--- src/rtl/obs_pkg.sv ---
// Shared definitions for the observer dump scanner: mode encodings, FSM
// states, tag-byte layout and the sweep-index decode.
// The SEND_CSUM state exists only when OBS_DUMP_CSUM_EN is defined.
package obs_pkg;

  localparam int RegBus     = 16;
  localparam int RegAddrBus = 4;
  localparam int ModeBus    = 3;
  localparam int IdxBus     = 5;

  localparam logic [ModeBus-1:0] OBS_MODE_REG   = 3'd0;
  localparam logic [ModeBus-1:0] OBS_MODE_PC    = 3'd1;
  localparam logic [ModeBus-1:0] OBS_MODE_IR    = 3'd2;
  localparam logic [ModeBus-1:0] OBS_MODE_ALU_A = 3'd3;
  localparam logic [ModeBus-1:0] OBS_MODE_ALU_B = 3'd4;
  localparam logic [ModeBus-1:0] OBS_MODE_ALU_O = 3'd5;

  // Bit 7 of a tag byte is always set so the host can resync on tags.
  localparam logic [7:0] TAG_MARK = 8'h80;

  typedef enum logic [3:0] {
    ST_IDLE,
    ST_SELECT,
    ST_CAPTURE,
    ST_SEND_TAG,
    ST_SEND_HI,
    ST_SEND_LO,
    ST_NEXT,
`ifdef OBS_DUMP_CSUM_EN
    ST_SEND_CSUM,
`endif
    ST_DONE
  } obs_state_e;

  typedef struct packed {
    logic [ModeBus-1:0]    mode;
    logic [RegAddrBus-1:0] sel;
  } obs_item_t;

  // GPRs first (sel = index), then PC, IR, ALU_A, ALU_B, ALU_O with sel = 0.
  function automatic obs_item_t obs_decode(input logic [IdxBus-1:0] idx,
                                           input logic [IdxBus-1:0] num_regs);
    obs_item_t         item;
    logic [IdxBus-1:0] offset;
    item.mode = OBS_MODE_REG;
    item.sel  = '0;
    offset    = idx - num_regs;
    if (idx < num_regs) begin
      item.sel = idx[RegAddrBus-1:0];
    end else begin
      case (offset)
        5'd0:    item.mode = OBS_MODE_PC;
        5'd1:    item.mode = OBS_MODE_IR;
        5'd2:    item.mode = OBS_MODE_ALU_A;
        5'd3:    item.mode = OBS_MODE_ALU_B;
        default: item.mode = OBS_MODE_ALU_O;
      endcase
    end
    return item;
  endfunction

endpackage

--- src/rtl/obs_dump_scanner.sv ---
// Observer dump scanner: walks every visible CPU register through the
// observer port and streams {tag, hi, lo} bytes per item on a valid/ready
// link. Defining OBS_DUMP_CSUM_EN appends an XOR checksum byte per sweep.
//
// state     | meaning
// ----------+------------------------------------------------------------
// IDLE      | waiting for start_i, observer selects parked at 0
// SELECT    | mode/sel driven, settle counter running
// CAPTURE   | latch observer data into the word register
// SEND_TAG  | emit {1, mode, sel}
// SEND_HI   | emit word[15:8]
// SEND_LO   | emit word[7:0]
// NEXT      | advance index or finish the sweep
// SEND_CSUM | emit XOR of all bytes of the sweep (optional)
// DONE      | one-cycle done pulse, restart if continuous_i
import obs_pkg::*;

module obs_dump_scanner #(
  parameter int SETTLE_CYCLES = 1,
  parameter int NUM_REGS      = 16
) (
  input  logic                  clk,
  input  logic                  rst,
  input  logic                  start_i,
  input  logic                  continuous_i,
  output logic [ModeBus-1:0]    mode_o,
  output logic [RegAddrBus-1:0] reg_sel_o,
  input  logic [RegBus-1:0]     data_i,
  output logic [7:0]            tx_data_o,
  output logic                  tx_valid_o,
  input  logic                  tx_ready_i,
  output logic                  busy_o,
  output logic                  done_o
);

  localparam logic [3:0]        SETTLE_INIT = 4'(SETTLE_CYCLES - 1);
  localparam logic [IdxBus-1:0] NREGS       = IdxBus'(NUM_REGS);
  localparam logic [IdxBus-1:0] LAST_IDX    = IdxBus'(NUM_REGS + 4);

  obs_state_e            r_state;
  obs_state_e            w_next_state;
  logic [IdxBus-1:0]     r_idx;
  logic [ModeBus-1:0]    r_mode;
  logic [RegAddrBus-1:0] r_sel;
  logic [3:0]            r_settle;
  logic [RegBus-1:0]     r_word;
`ifdef OBS_DUMP_CSUM_EN
  logic [7:0]            r_csum;
`endif

  logic [7:0]            w_tx_data;
  logic                  w_tx_valid;
  logic                  w_busy;
  logic                  w_done;
  logic                  w_enter_select;
  logic                  w_sweep_start;
  logic [IdxBus-1:0]     w_sel_idx;
  obs_item_t             w_item;

  // Selects are loaded only on SELECT entry so the observer input stays
  // frozen across settle, capture and all send stalls of an item.
  assign w_enter_select = (w_next_state == ST_SELECT) && (r_state != ST_SELECT);
  assign w_sweep_start  = w_enter_select && (r_state != ST_NEXT);
  assign w_sel_idx      = (r_state == ST_NEXT) ? r_idx + 5'd1 : '0;
  assign w_item         = obs_decode(w_sel_idx, NREGS);

  // Next-state and output decode; tx_valid depends on state only.
  always_comb begin
    w_next_state = r_state;
    w_tx_data    = '0;
    w_tx_valid   = 1'b0;
    w_busy       = 1'b1;
    w_done       = 1'b0;
    case (r_state)
      ST_IDLE: begin
        w_busy = 1'b0;
        if (start_i) w_next_state = ST_SELECT;
      end
      ST_SELECT: begin
        if (r_settle == '0) w_next_state = ST_CAPTURE;
      end
      ST_CAPTURE: w_next_state = ST_SEND_TAG;
      ST_SEND_TAG: begin
        w_tx_valid = 1'b1;
        w_tx_data  = TAG_MARK | {1'b0, r_mode, r_sel};
        if (tx_ready_i) w_next_state = ST_SEND_HI;
      end
      ST_SEND_HI: begin
        w_tx_valid = 1'b1;
        w_tx_data  = r_word[15:8];
        if (tx_ready_i) w_next_state = ST_SEND_LO;
      end
      ST_SEND_LO: begin
        w_tx_valid = 1'b1;
        w_tx_data  = r_word[7:0];
        if (tx_ready_i) w_next_state = ST_NEXT;
      end
      ST_NEXT: begin
        if (r_idx == LAST_IDX) begin
`ifdef OBS_DUMP_CSUM_EN
          w_next_state = ST_SEND_CSUM;
`else
          w_next_state = ST_DONE;
`endif
        end else begin
          w_next_state = ST_SELECT;
        end
      end
`ifdef OBS_DUMP_CSUM_EN
      ST_SEND_CSUM: begin
        w_tx_valid = 1'b1;
        w_tx_data  = r_csum;
        if (tx_ready_i) w_next_state = ST_DONE;
      end
`endif
      ST_DONE: begin
        w_busy       = 1'b0;
        w_done       = 1'b1;
        w_next_state = continuous_i ? ST_SELECT : ST_IDLE;
      end
      default: begin
        w_busy       = 1'b0;
        w_next_state = ST_IDLE;
      end
    endcase
  end

  // State register plus the index, select, settle and capture datapath.
  always_ff @(posedge clk) begin
    if (rst) begin
      r_state  <= ST_IDLE;
      r_idx    <= '0;
      r_mode   <= '0;
      r_sel    <= '0;
      r_settle <= '0;
      r_word   <= '0;
    end else begin
      r_state <= w_next_state;
      if (w_enter_select) begin
        r_idx    <= w_sel_idx;
        r_mode   <= w_item.mode;
        r_sel    <= w_item.sel;
        r_settle <= SETTLE_INIT;
      end else if (w_next_state == ST_IDLE) begin
        r_idx  <= '0;
        r_mode <= '0;
        r_sel  <= '0;
      end else if (r_state == ST_SELECT && r_settle != '0) begin
        r_settle <= r_settle - 4'd1;
      end
      if (r_state == ST_CAPTURE) r_word <= data_i;
    end
  end

`ifdef OBS_DUMP_CSUM_EN
  // XOR of every tag/hi/lo byte accepted in the current sweep.
  always_ff @(posedge clk) begin
    if (rst || w_sweep_start) begin
      r_csum <= '0;
    end else if (w_tx_valid && tx_ready_i && r_state != ST_SEND_CSUM) begin
      r_csum <= r_csum ^ w_tx_data;
    end
  end
`endif

  assign mode_o     = r_mode;
  assign reg_sel_o  = r_sel;
  assign tx_data_o  = w_tx_data;
  assign tx_valid_o = w_tx_valid;
  assign busy_o     = w_busy;
  assign done_o     = w_done;

endmodule

--- config.mk ---
export PLATFORM = ihp-sg13g2
export DESIGN_NAME = obs_dump_scanner
export DESIGN_NICKNAME = d
export VERILOG_FILES = /design/src/rtl/obs_pkg.sv /design/src/rtl/obs_dump_scanner.sv
export SDC_FILE = /design/constraint.sdc
export NUM_CORES = 1
export LEC_CHECK = 0
export ABC_AREA = 1
export BUFFER_PORTS_ARGS = -buffer_cell sg13g2_buf_2
export CORE_MARGIN = 20
export CORE_UTILIZATION = 30
export CTS_CLUSTER_DIAMETER = 40
export DETAILED_ROUTE_END_ITERATION = 8
export PLACE_DENSITY = 0.54
export SLEW_MARGIN = 10
export SYNTH_ARGS = -nofsm -noshare
export SYNTH_HDL_FRONTEND = slang
export SYNTH_SLANG_ARGS = --single-unit
--- constraint.sdc ---
create_clock -name clk -period 2.7 [get_ports clk]
set_input_delay 0 -clock clk [delete_from_list [all_inputs] [get_ports clk]]
set_output_delay 0 -clock clk [all_outputs]
set_load 0.1 [all_outputs]
==> results.toml, run 1 <==
[route]
postRouteAntennaNets = 0
wl_um = 6649
vias = 1761
drtIter0Drc = 50
first_pass_iters = 4
drc = 0
drt-vias-per-instance = 5.090
wl_per_cell_um = 19.22

[sta]
setup_tns_ps = 0
finalSetupViolCount = 0
worst_slew_pin_slew_ps = 235.3
hold_viol = 0
finalMaxSlewViolations = 0
rsz0062_at_grt = "false"
drv_fanout = 0
slew_headroom_pct = 90.61
fmax_mhz = 733.8
timing.final.crit_period_ps = 1363
worst_clock_skew_ps = 5.702
period_share_pct = 50.47

[logic_synthesis]
synth.largest_area_cell = "dfrbpq_1"
synth.top_cell.area_share_pct = 50.32
netlist_area_um2 = 3407
synthCells = 240
ys_ff_latch = 35
yosysUniqueCellTypes = 23
yosys_warnings = 1
synth_area_leaders = "dfrbpq_1 50%, nand2_1 9.6%, a21oi_1 9.3%"
ys_seq_area_share_pct = 50.32
synth.avg_cell_area_um2 = 14.20

[clock_network]
cts_max_level = 3
cts_num_sinks = 35
cts_tree = "built"
cts-buffers-inserted = 9
worstSkewPairLatency_ps = 220
path_clk_slew_ps = 40
clockBufferDepth = 2
root_buffer = "buf_4"
post-cts-setup-buffers = 0

[global_route]
grt_usage_pct = 4.446
grt_max_degree = 9
grt_pass1_wl_um = 10840
grt_pass1_vias = 1865
antenna_found_initial = 0
gr-total-overflow = 0

[worst_hold_path]
min_from = "data_i[6]"
hold_path.class = "in2reg"
worstHoldPathCells = 3

[floorplan]
initial_utilization_pct = 31.47
die_y_um = 146.6
num_rows = 27
dieWidth_um = 146.6
ios = 39
dieArea_um2 = 21480
nWellTaps = 0
core_area_um2 = 10830

[setup_path]
path_cells = "nand2_1, nor2_1, nor2b_1, nor2_2, nand3_1, nor2b_2, inv_4, buf_1, nand2_1, a21oi_1"
r2r_start = "r_state[2]"
cp_slowest_cell = "dfrbpq_1"
path_max_fanout = 7
crit_arrival_ps = 1460
cp-startpoint = "r_state[2]"
crit_path_max_incr_delay_ps = 240
worstSetupStartpointType = "register"
cp_common_cell = "nand2_1"
rr_worst_depth = 10
cp-end-kind = "register"
required_ps = 2800
path_class = "reg2reg"

[finish]
fin_util_pct = 40.77
mostFrequentLayoutCells = "45 x nand2_1, 38 x buf_2, 37 x inv_1"
final_common_cell = "nand2_1"
drive_above_1_share_pct = 17.34
area_growth_pct = 29.55
fin_nets = 364
insertedDiodeCount = 0

[place]
io_buffers = 38
dp_hpwl_um = 5200
gp_congestion = 0.4848

[pwr]
p_per_area_nw_per_um2 = 268.5
leakagePower_nw = 416.8
ir_drop_uv = 3421

[outcome]
status = "finished, final reports clean"

[flow_run]
drv_cap = 0
[worst max-delay path, delay by kind of cell, from the launching register on]
kind,cells,cell delay (ps)
DFF,1,240
AOI/OAI and AO/OA,1,70
and+or+nand+nor,7,710
buffers and inverters,2,210
[cell usage after synthesis, drive strengths merged]
| library cell | n |
|---|---|
| o21ai | 19 |
| nand3b | 1 |
| tiehi | 1 |
| nor3 | 3 |
| xnor2 | 2 |
| inv | 34 |
| nand3 | 18 |
| dfrbpq | 35 |
| nand2b | 2 |
| nor2 | 23 |
| and2 | 2 |
| nand2 | 51 |
| buf | 7 |
| and3 | 1 |
| nor2b | 4 |
| nand4 | 1 |
| a21oi | 36 |
[power by group]
group | internal (mW) | switching, mW
combinational | 0.0570 | 0.108
clock | 0.127 | 0.122
sequential | 0.755 | 0.0153
total | 0.940 | 0.245
[per-layer routing]
layer	wire length (um)	up-vias	track usage [%]	part of all wire (%)
Metal5	0	-	0	0
Metal4	45	0	0	0.68
Metal3	2845	16	6.902	43
Metal2	3758	768	11.43	57
Metal1	-	977	-	-
[through the flow]
step	std cells	hold slack [ps]	power [mW]	cell area, um2	setup slack, ps
2_1_floorplan	274	52.72	0.8968	3654	1096
3_3_place_gp	316	194.6	0.9283	3995	1348
3_5_place_dp	316	193.7	0.9297	3995	1361
4_1_cts	346	4.675	1.196	4414	1336
5_1_grt	346	17.66	1.236	4414	1179
6_report	346	6.340	1.185	4414	1337
[worst paths after layout]
kind / to / slack [ps]
worst min register to register: r_settle[3] / 280
worst max-delay path: reg_sel_o[2] / 1340
worst min-delay path: r_word[6] / 6
worst max register to register: reg_sel_o[2] / 1340
[cell type report]
| cell class | instances | area, um2 |
|---|---|---|
| clock buffer | 9 | 130.6 |
| clock inverter | 5 | 27.22 |
| fill | 709 | 6412 |
| inverter | 34 | 196.0 |
| multi-input combinational | 163 | 1406 |
| sequential | 35 | 1715 |
| tie | 35 | 254.0 |
| timing repair buffer | 65 | 685.8 |
[logic make-up (layout without fill, tap and decap cells)]
family,count (synthesis),after routing,share of synthesized area (%)
buffers and inverters,41,113,8.200
and+or+nand+nor,106,106,25.61
other,1,35,0.2130
AOI/OAI and AO/OA,55,55,14.80
DFF,35,35,50.32
xor gates and xnor gates,2,2,0.8520
[sequential cells by signal, summed over array words and instances, names as in the netlist]
register   flops
r_state        3
r_idx          5
r_settle       4
mode_o         3
reg_sel_o      4
r_word        16
[what timing repair did]
| item | 4_1_cts | 5_1_grt |
|---|---|---|
| gates resized for setup | 0 | 0 |
| endpoints found under the hold margin | 21 | 0 |
| endpoints found under the setup margin | 0 | 0 |
| hold buffers | 16 | 0 |
(Power assumes the default switching activity.)
==> inputs of run 2 (changes only) <==
==> constraint.sdc (replaced) <==
create_clock -name clk -period 1.3 [get_ports clk]
set_input_delay 0 -clock clk [delete_from_list [all_inputs] [get_ports clk]]
set_output_delay 0 -clock clk [all_outputs]
set_load 0.1 [all_outputs]
==> run 2 against run 1 <==
Effect of this change: worst setup slack got worse by 1200 ps; worst hold slack improved by 72 ps; largest power group unchanged; power grew 110%; register-to-register slack lost 1200 ps; highest routed layer unchanged; sequential power rose by 110%; sequential share of layout area fell by 1.6 points; combinational power increased by 130%; first-iteration DRC count increased by 52%; critical path type unchanged; clock skew is essentially flat; non-clock buffer count up 13; fmax increased by 16%.
==> results.toml, run 2 (synthesized netlist as in run 1, its figures left out) <==
[place]
dp_slack_ps = 93.53
dp_hpwl_um = 5383
io_buffers = 38
gp_congestion = 0.5106
place_area_um2 = 4077
dp_cells = 325

[route]
first_pass_iters = 4
drt-vias-per-instance = 4.986
vias = 1790
drc = 0
wl_um = 7048
drtIter0Drc = 76
postRouteAntennaNets = 0
wl_per_cell_um = 19.63

[pwr]
swShare_pct = 21.32
power_frac_clock_pct = 21.3
internal_power_mw = 1.979
share_comb_of_total_power_pct = 15.0
power_mw = 2.516
p_sw_uw = 536.4
p_per_area_nw_per_um2 = 544.9
sequentialPowerShare_pct = 63.7
ir_drop_uv = 9210
leakagePower_nw = 399.8

[finish]
top_regs = "r_word (16), r_idx (5)"
drive_above_1_share_pct = 20.06
fin_nets = 377
area.sequential_um2 = 1720
fin_util_pct = 42.65
mostFrequentLayoutCells = "44 x nand2_1, 36 x inv_1, 35 x tiehi, 34 x a21oi_1"
stdcell_area_um2 = 4618
nFillCells = 729
area_growth_pct = 35.52
finalNonFillerCells = 359
final_common_cell = "nand2_1"
multi_input_area_um2 = 1426
insertedDiodeCount = 0
largest_reg_flops = 16
top_register = "r_word"

[worst_hold_path]
hold_path.class = "in2reg"

[global_route]
grt_pass1_vias = 1831
grt_pass1_wl_um = 10920
gr-total-overflow = 0
grt_max_degree = 9
antenna_found_initial = 0
grt_usage_pct = 4.586

[setup_path]
r2r_start = "r_state[2]"
r2r_slack_ps = 120
path_class = "reg2reg"
worstSetupStartpointType = "register"
cp-endpoint = "reg_sel_o[1]"
cp-end-kind = "register"
cp-startpoint = "r_state[2]"
crit_arrival_ps = 1270
rr_worst_depth = 11
path_max_fanout = 8
required_ps = 1400
r2r_end = "reg_sel_o[1]"

[clock_network]
cts_max_level = 3
cts_num_sinks = 35
cts_tree = "built"
worstSkewPairLatency_ps = 230
clockBufferDepth = 2
root_buffer = "buf_4"
path_clk_slew_ps = 40
cts-buffers-inserted = 9

[sta]
finalSetupViolCount = 0
slew_headroom_pct = 91.16
finalMaxSlewViolations = 0
fmax_mhz = 850.3
hold_slack_ps = 78.38
drv_fanout = 0
setup_tns_ps = 0
fin_ws_ps = 123.9
timing.final.crit_period_ps = 1176
worst_slew_pin_slew_ps = 221.7
worst_clock_skew_ps = 5.391
period_share_pct = 90.47
hold_viol = 0

[floorplan]
core_area_um2 = 10830
die_y_um = 146.6
dieArea_um2 = 21480
initial_utilization_pct = 31.47
num_rows = 27
nWellTaps = 0
ios = 39
dieWidth_um = 146.6

[flow_run]
drv_cap = 0

[outcome]
status = "finished, final reports clean"
-- run 2: cell count changes in the layout (fill, tap and decap cells not counted), sizes merged --
cell / before / now
dlygate4sd3: 16 / 17
buf: 58 / 70
-- run 2: layout make-up --
class                   count  area share [%]
flip-flops and latches     35           37.25
multi-input cells         163           30.88
repair buffers             78           18.66
tie cells                  35           5.501
inverters                  34           4.283
clock buffers               9           2.829
clock inverters             5          0.5894
-- run 2: power by group through the flow --
stage               sequential, mW  clock [mW]  combinational [mW]
floorplan                     1.61           0               0.255
global placement              1.62           0               0.329
detailed placement            1.62           0               0.332
CTS                           1.60       0.557               0.366
global route                  1.61       0.603               0.414
finish                        1.60       0.535               0.377
-- run 2: per-layer routing --
metal	routed length (um)	GRT usage, %
Metal5	0	0
Metal4	91	0
Metal2	3900	11.60
Metal3	3056	7.261
-- run 2: worst max-delay path, cell delays in order, from the launching register on --
cell and delay, ps:
dfrbpq_2 220, inv_4 40, nor2_1 100, nand2_1 90
nor2_1 90, nor2_1 70, nand3_1 70, nor2b_2 80
inv_4 40, buf_4 120, nand2_1 50, a21oi_1 70
-- run 2: worst min-delay path by stage --
stage                           from    endpoint  slack, ps  depth (start not counted)
after CTS                 tx_ready_i  r_state[2]         80                          3
after global placement           rst    r_idx[4]        180                          2
final                     tx_ready_i  r_state[2]         80                          3
after global routing      tx_ready_i  r_state[2]         90                          3
after detailed placement         rst   mode_o[2]        190                          2
after floorplan                  rst   mode_o[2]         50                          1
-- run 2: repair_timing --
item / CTS / global route
pin swaps: 0 / 3
cloned: 0 / 0
hold endpoints to repair: 22 / 0
gates resized for setup: 6 / 13
setup endpoints to repair: 8 / 20
hold buffers: 17 / 0
setup buffers: 0 / 3
==> inputs of run 3 (changes only) <==
--- a/config.mk
+++ b/config.mk
@@ -12,7 +12,8 @@
 export CTS_CLUSTER_DIAMETER = 40
 export DETAILED_ROUTE_END_ITERATION = 8
 export PLACE_DENSITY = 0.54
-export SLEW_MARGIN = 10
+export SETUP_SLACK_MARGIN = 0.3
+export SLEW_MARGIN = 20
 export SYNTH_ARGS = -nofsm -noshare
 export SYNTH_HDL_FRONTEND = slang
 export SYNTH_SLANG_ARGS = --single-unit
==> run 3 against run 2 <==
Effect of this change: clock-buffer cell count increased by 2; worst setup slack improved by 88 ps; first-iteration DRC count increased by 38%; worst hold slack got worse by 8.1 ps; clock power up 3.9%; critical path depth is 2 lower; register-to-register slack gained 90 ps; sequential share of layout area shrank 3.3 points; design area increased by 11%; die area stayed put; critical path type unchanged; largest cell class unchanged.
==> results.toml, run 3 (synthesized netlist as in run 1, its figures left out) <==
[finish]
top_register = "r_word"
final_common_cell = "tiehi"
finalNonFillerCells = 383
mostFrequentLayoutCells = "35 x tiehi, 34 x buf_2, 33 x nand2_1, 33 x a21oi_1, 33 x buf_1"
drive_above_1_share_pct = 30.81
insertedDiodeCount = 0
area_growth_pct = 50.16
top_regs = "r_word (16), r_idx (5)"
largest_reg_flops = 16
fin_nets = 399

[setup_path]
path_cells = "buf_1, nand2_2, nor2_1, nor2_1, nand3_1, nor2b_2, buf_8, nand3_1, a21oi_1"
cp-startpoint = "r_state[0]"
path_max_fanout = 6
crit_arrival_ps = 1190
r2r_end = "mode_o[0]"
r2r_start = "r_state[0]"
path_class = "reg2reg"
r2r_slack_ps = 210
worstSetupStartpointType = "register"
crit_path_max_incr_delay_ps = 220
required_ps = 1400
rr_worst_depth = 9
cp_slowest_cell = "dfrbpq_2"
cp-end-kind = "register"

[worst_hold_path]
min_from = "rst"
min_to = "r_word[6]"
hold_path.class = "in2reg"
worstHoldPathCells = 4

[sta]
finalSetupViolCount = 0
setup_tns_ps = 0
hold_slack_ps = 70.26
fmax_mhz = 919.0
drv_fanout = 0
timing.final.crit_period_ps = 1088
fin_ws_ps = 211.9
hold_viol = 0
rsz0062_at_grt = "true"
slew_headroom_pct = 91.19
period_share_pct = 83.70
finalMaxSlewViolations = 0
worst_slew_pin_slew_ps = 220.8
worst_clock_skew_ps = 6.635

[clock_network]
clockBufferDepth = 2
path_clk_slew_ps = 40
root_buffer = "buf_4"
cts_max_level = 3
cts_num_sinks = 35
worstSkewPairLatency_ps = 230
cts-buffers-inserted = 9
cts_tree = "built"

[global_route]
grt_usage_pct = 4.893
antenna_found_initial = 0
gr-total-overflow = 0
grt_max_degree = 9
metal4_usage_pct = 0
grt_pass1_wl_um = 11620
grt_busiest_layer = "Metal2"
grtUsagemetal2_pct = 12.74
grt_pass1_vias = 1892
use_metal3_pct = 7.473

[place]
dp_hpwl_um = 5371
io_buffers = 38
dp_slack_ps = 87.48
gp_congestion = 0.4810
dp_cells = 320

[pwr]
p_per_area_nw_per_um2 = 526.4
ir_drop_uv = 8579
leakagePower_nw = 384.8
power_mw = 2.693

[route]
drt-vias-per-instance = 4.916
drtIter0Drc = 105
drc = 0
first_pass_iters = 4
vias = 1883
postRouteAntennaNets = 0
wl_per_cell_um = 19.96
wl_um = 7645

[floorplan]
num_rows = 27
die_y_um = 146.6
initial_utilization_pct = 31.47
nWellTaps = 0
dieArea_um2 = 21480
core_area_um2 = 10830
ios = 39
dieWidth_um = 146.6

[outcome]
status = "finished, final reports clean"

[flow_run]
drv_cap = 0
## run 3: critical path: cells and delay by family (launching register included)
kind                   cells  cell delay (ps)
and+or+nand+nor            6              490
DFF                        1              220
AOI/OAI and AO/OA          1               70
buffers and inverters      2              200
## run 3: through the flow
stage / util, % / cell area [um2]
after floorplan: - / 3734
final: 47.26 / 5117
after detailed placement: 37.89 / 4102
after global placement: 37.89 / 4102
after CTS: 45.11 / 4884
after global routing: 47.26 / 5117
## run 3: metal layers
| metal | wire length, um | vias up | part of all wire [%] |
|---|---|---|---|
| Metal1 | - | 1045 | - |
| Metal2 | 4431 | 792 | 58 |
| Metal3 | 3009 | 46 | 39 |
| Metal4 | 203 | 0 | 2.7 |
| Metal5 | 0 | - | 0 |
## run 3: how the worst max path moves through the flow
stage / to / slack, ps / cells after the start
after floorplan: r_settle[3] / 90 / 8
after global placement: mode_o[1] / 60 / 7
after detailed placement: r_word[14] / 90 / 7
after CTS: mode_o[0] / 210 / 10
after global routing: mode_o[2] / 120 / 9
final: mode_o[0] / 210 / 9
## run 3: repair_timing
action,in CTS,in global routing
pin swaps,7,11
gates resized for setup,44,20
endpoints found under the hold margin,22,6
hold buffers,16,1
setup endpoints to repair,40,40
setup buffers,16,14
## run 3: area by class of cell
| class | instances | area (um2) |
|---|---|---|
| fill | 679 | 5710 |
| clock inverter | 5 | 27.22 |
| sequential | 35 | 1738 |
| tie | 35 | 254.0 |
| timing repair buffer | 100 | 1239 |
| clock buffer | 11 | 145.2 |
| inverter | 34 | 208.7 |
| multi-input combinational | 163 | 1504 |
## run 3: report_power, final
part / internal (mW) / total [mW] / switching (mW)
Sequential: 1.57 / 1.61 / 0.0338
Clock: 0.282 / 0.556 / 0.274
Combinational: 0.251 / 0.531 / 0.279
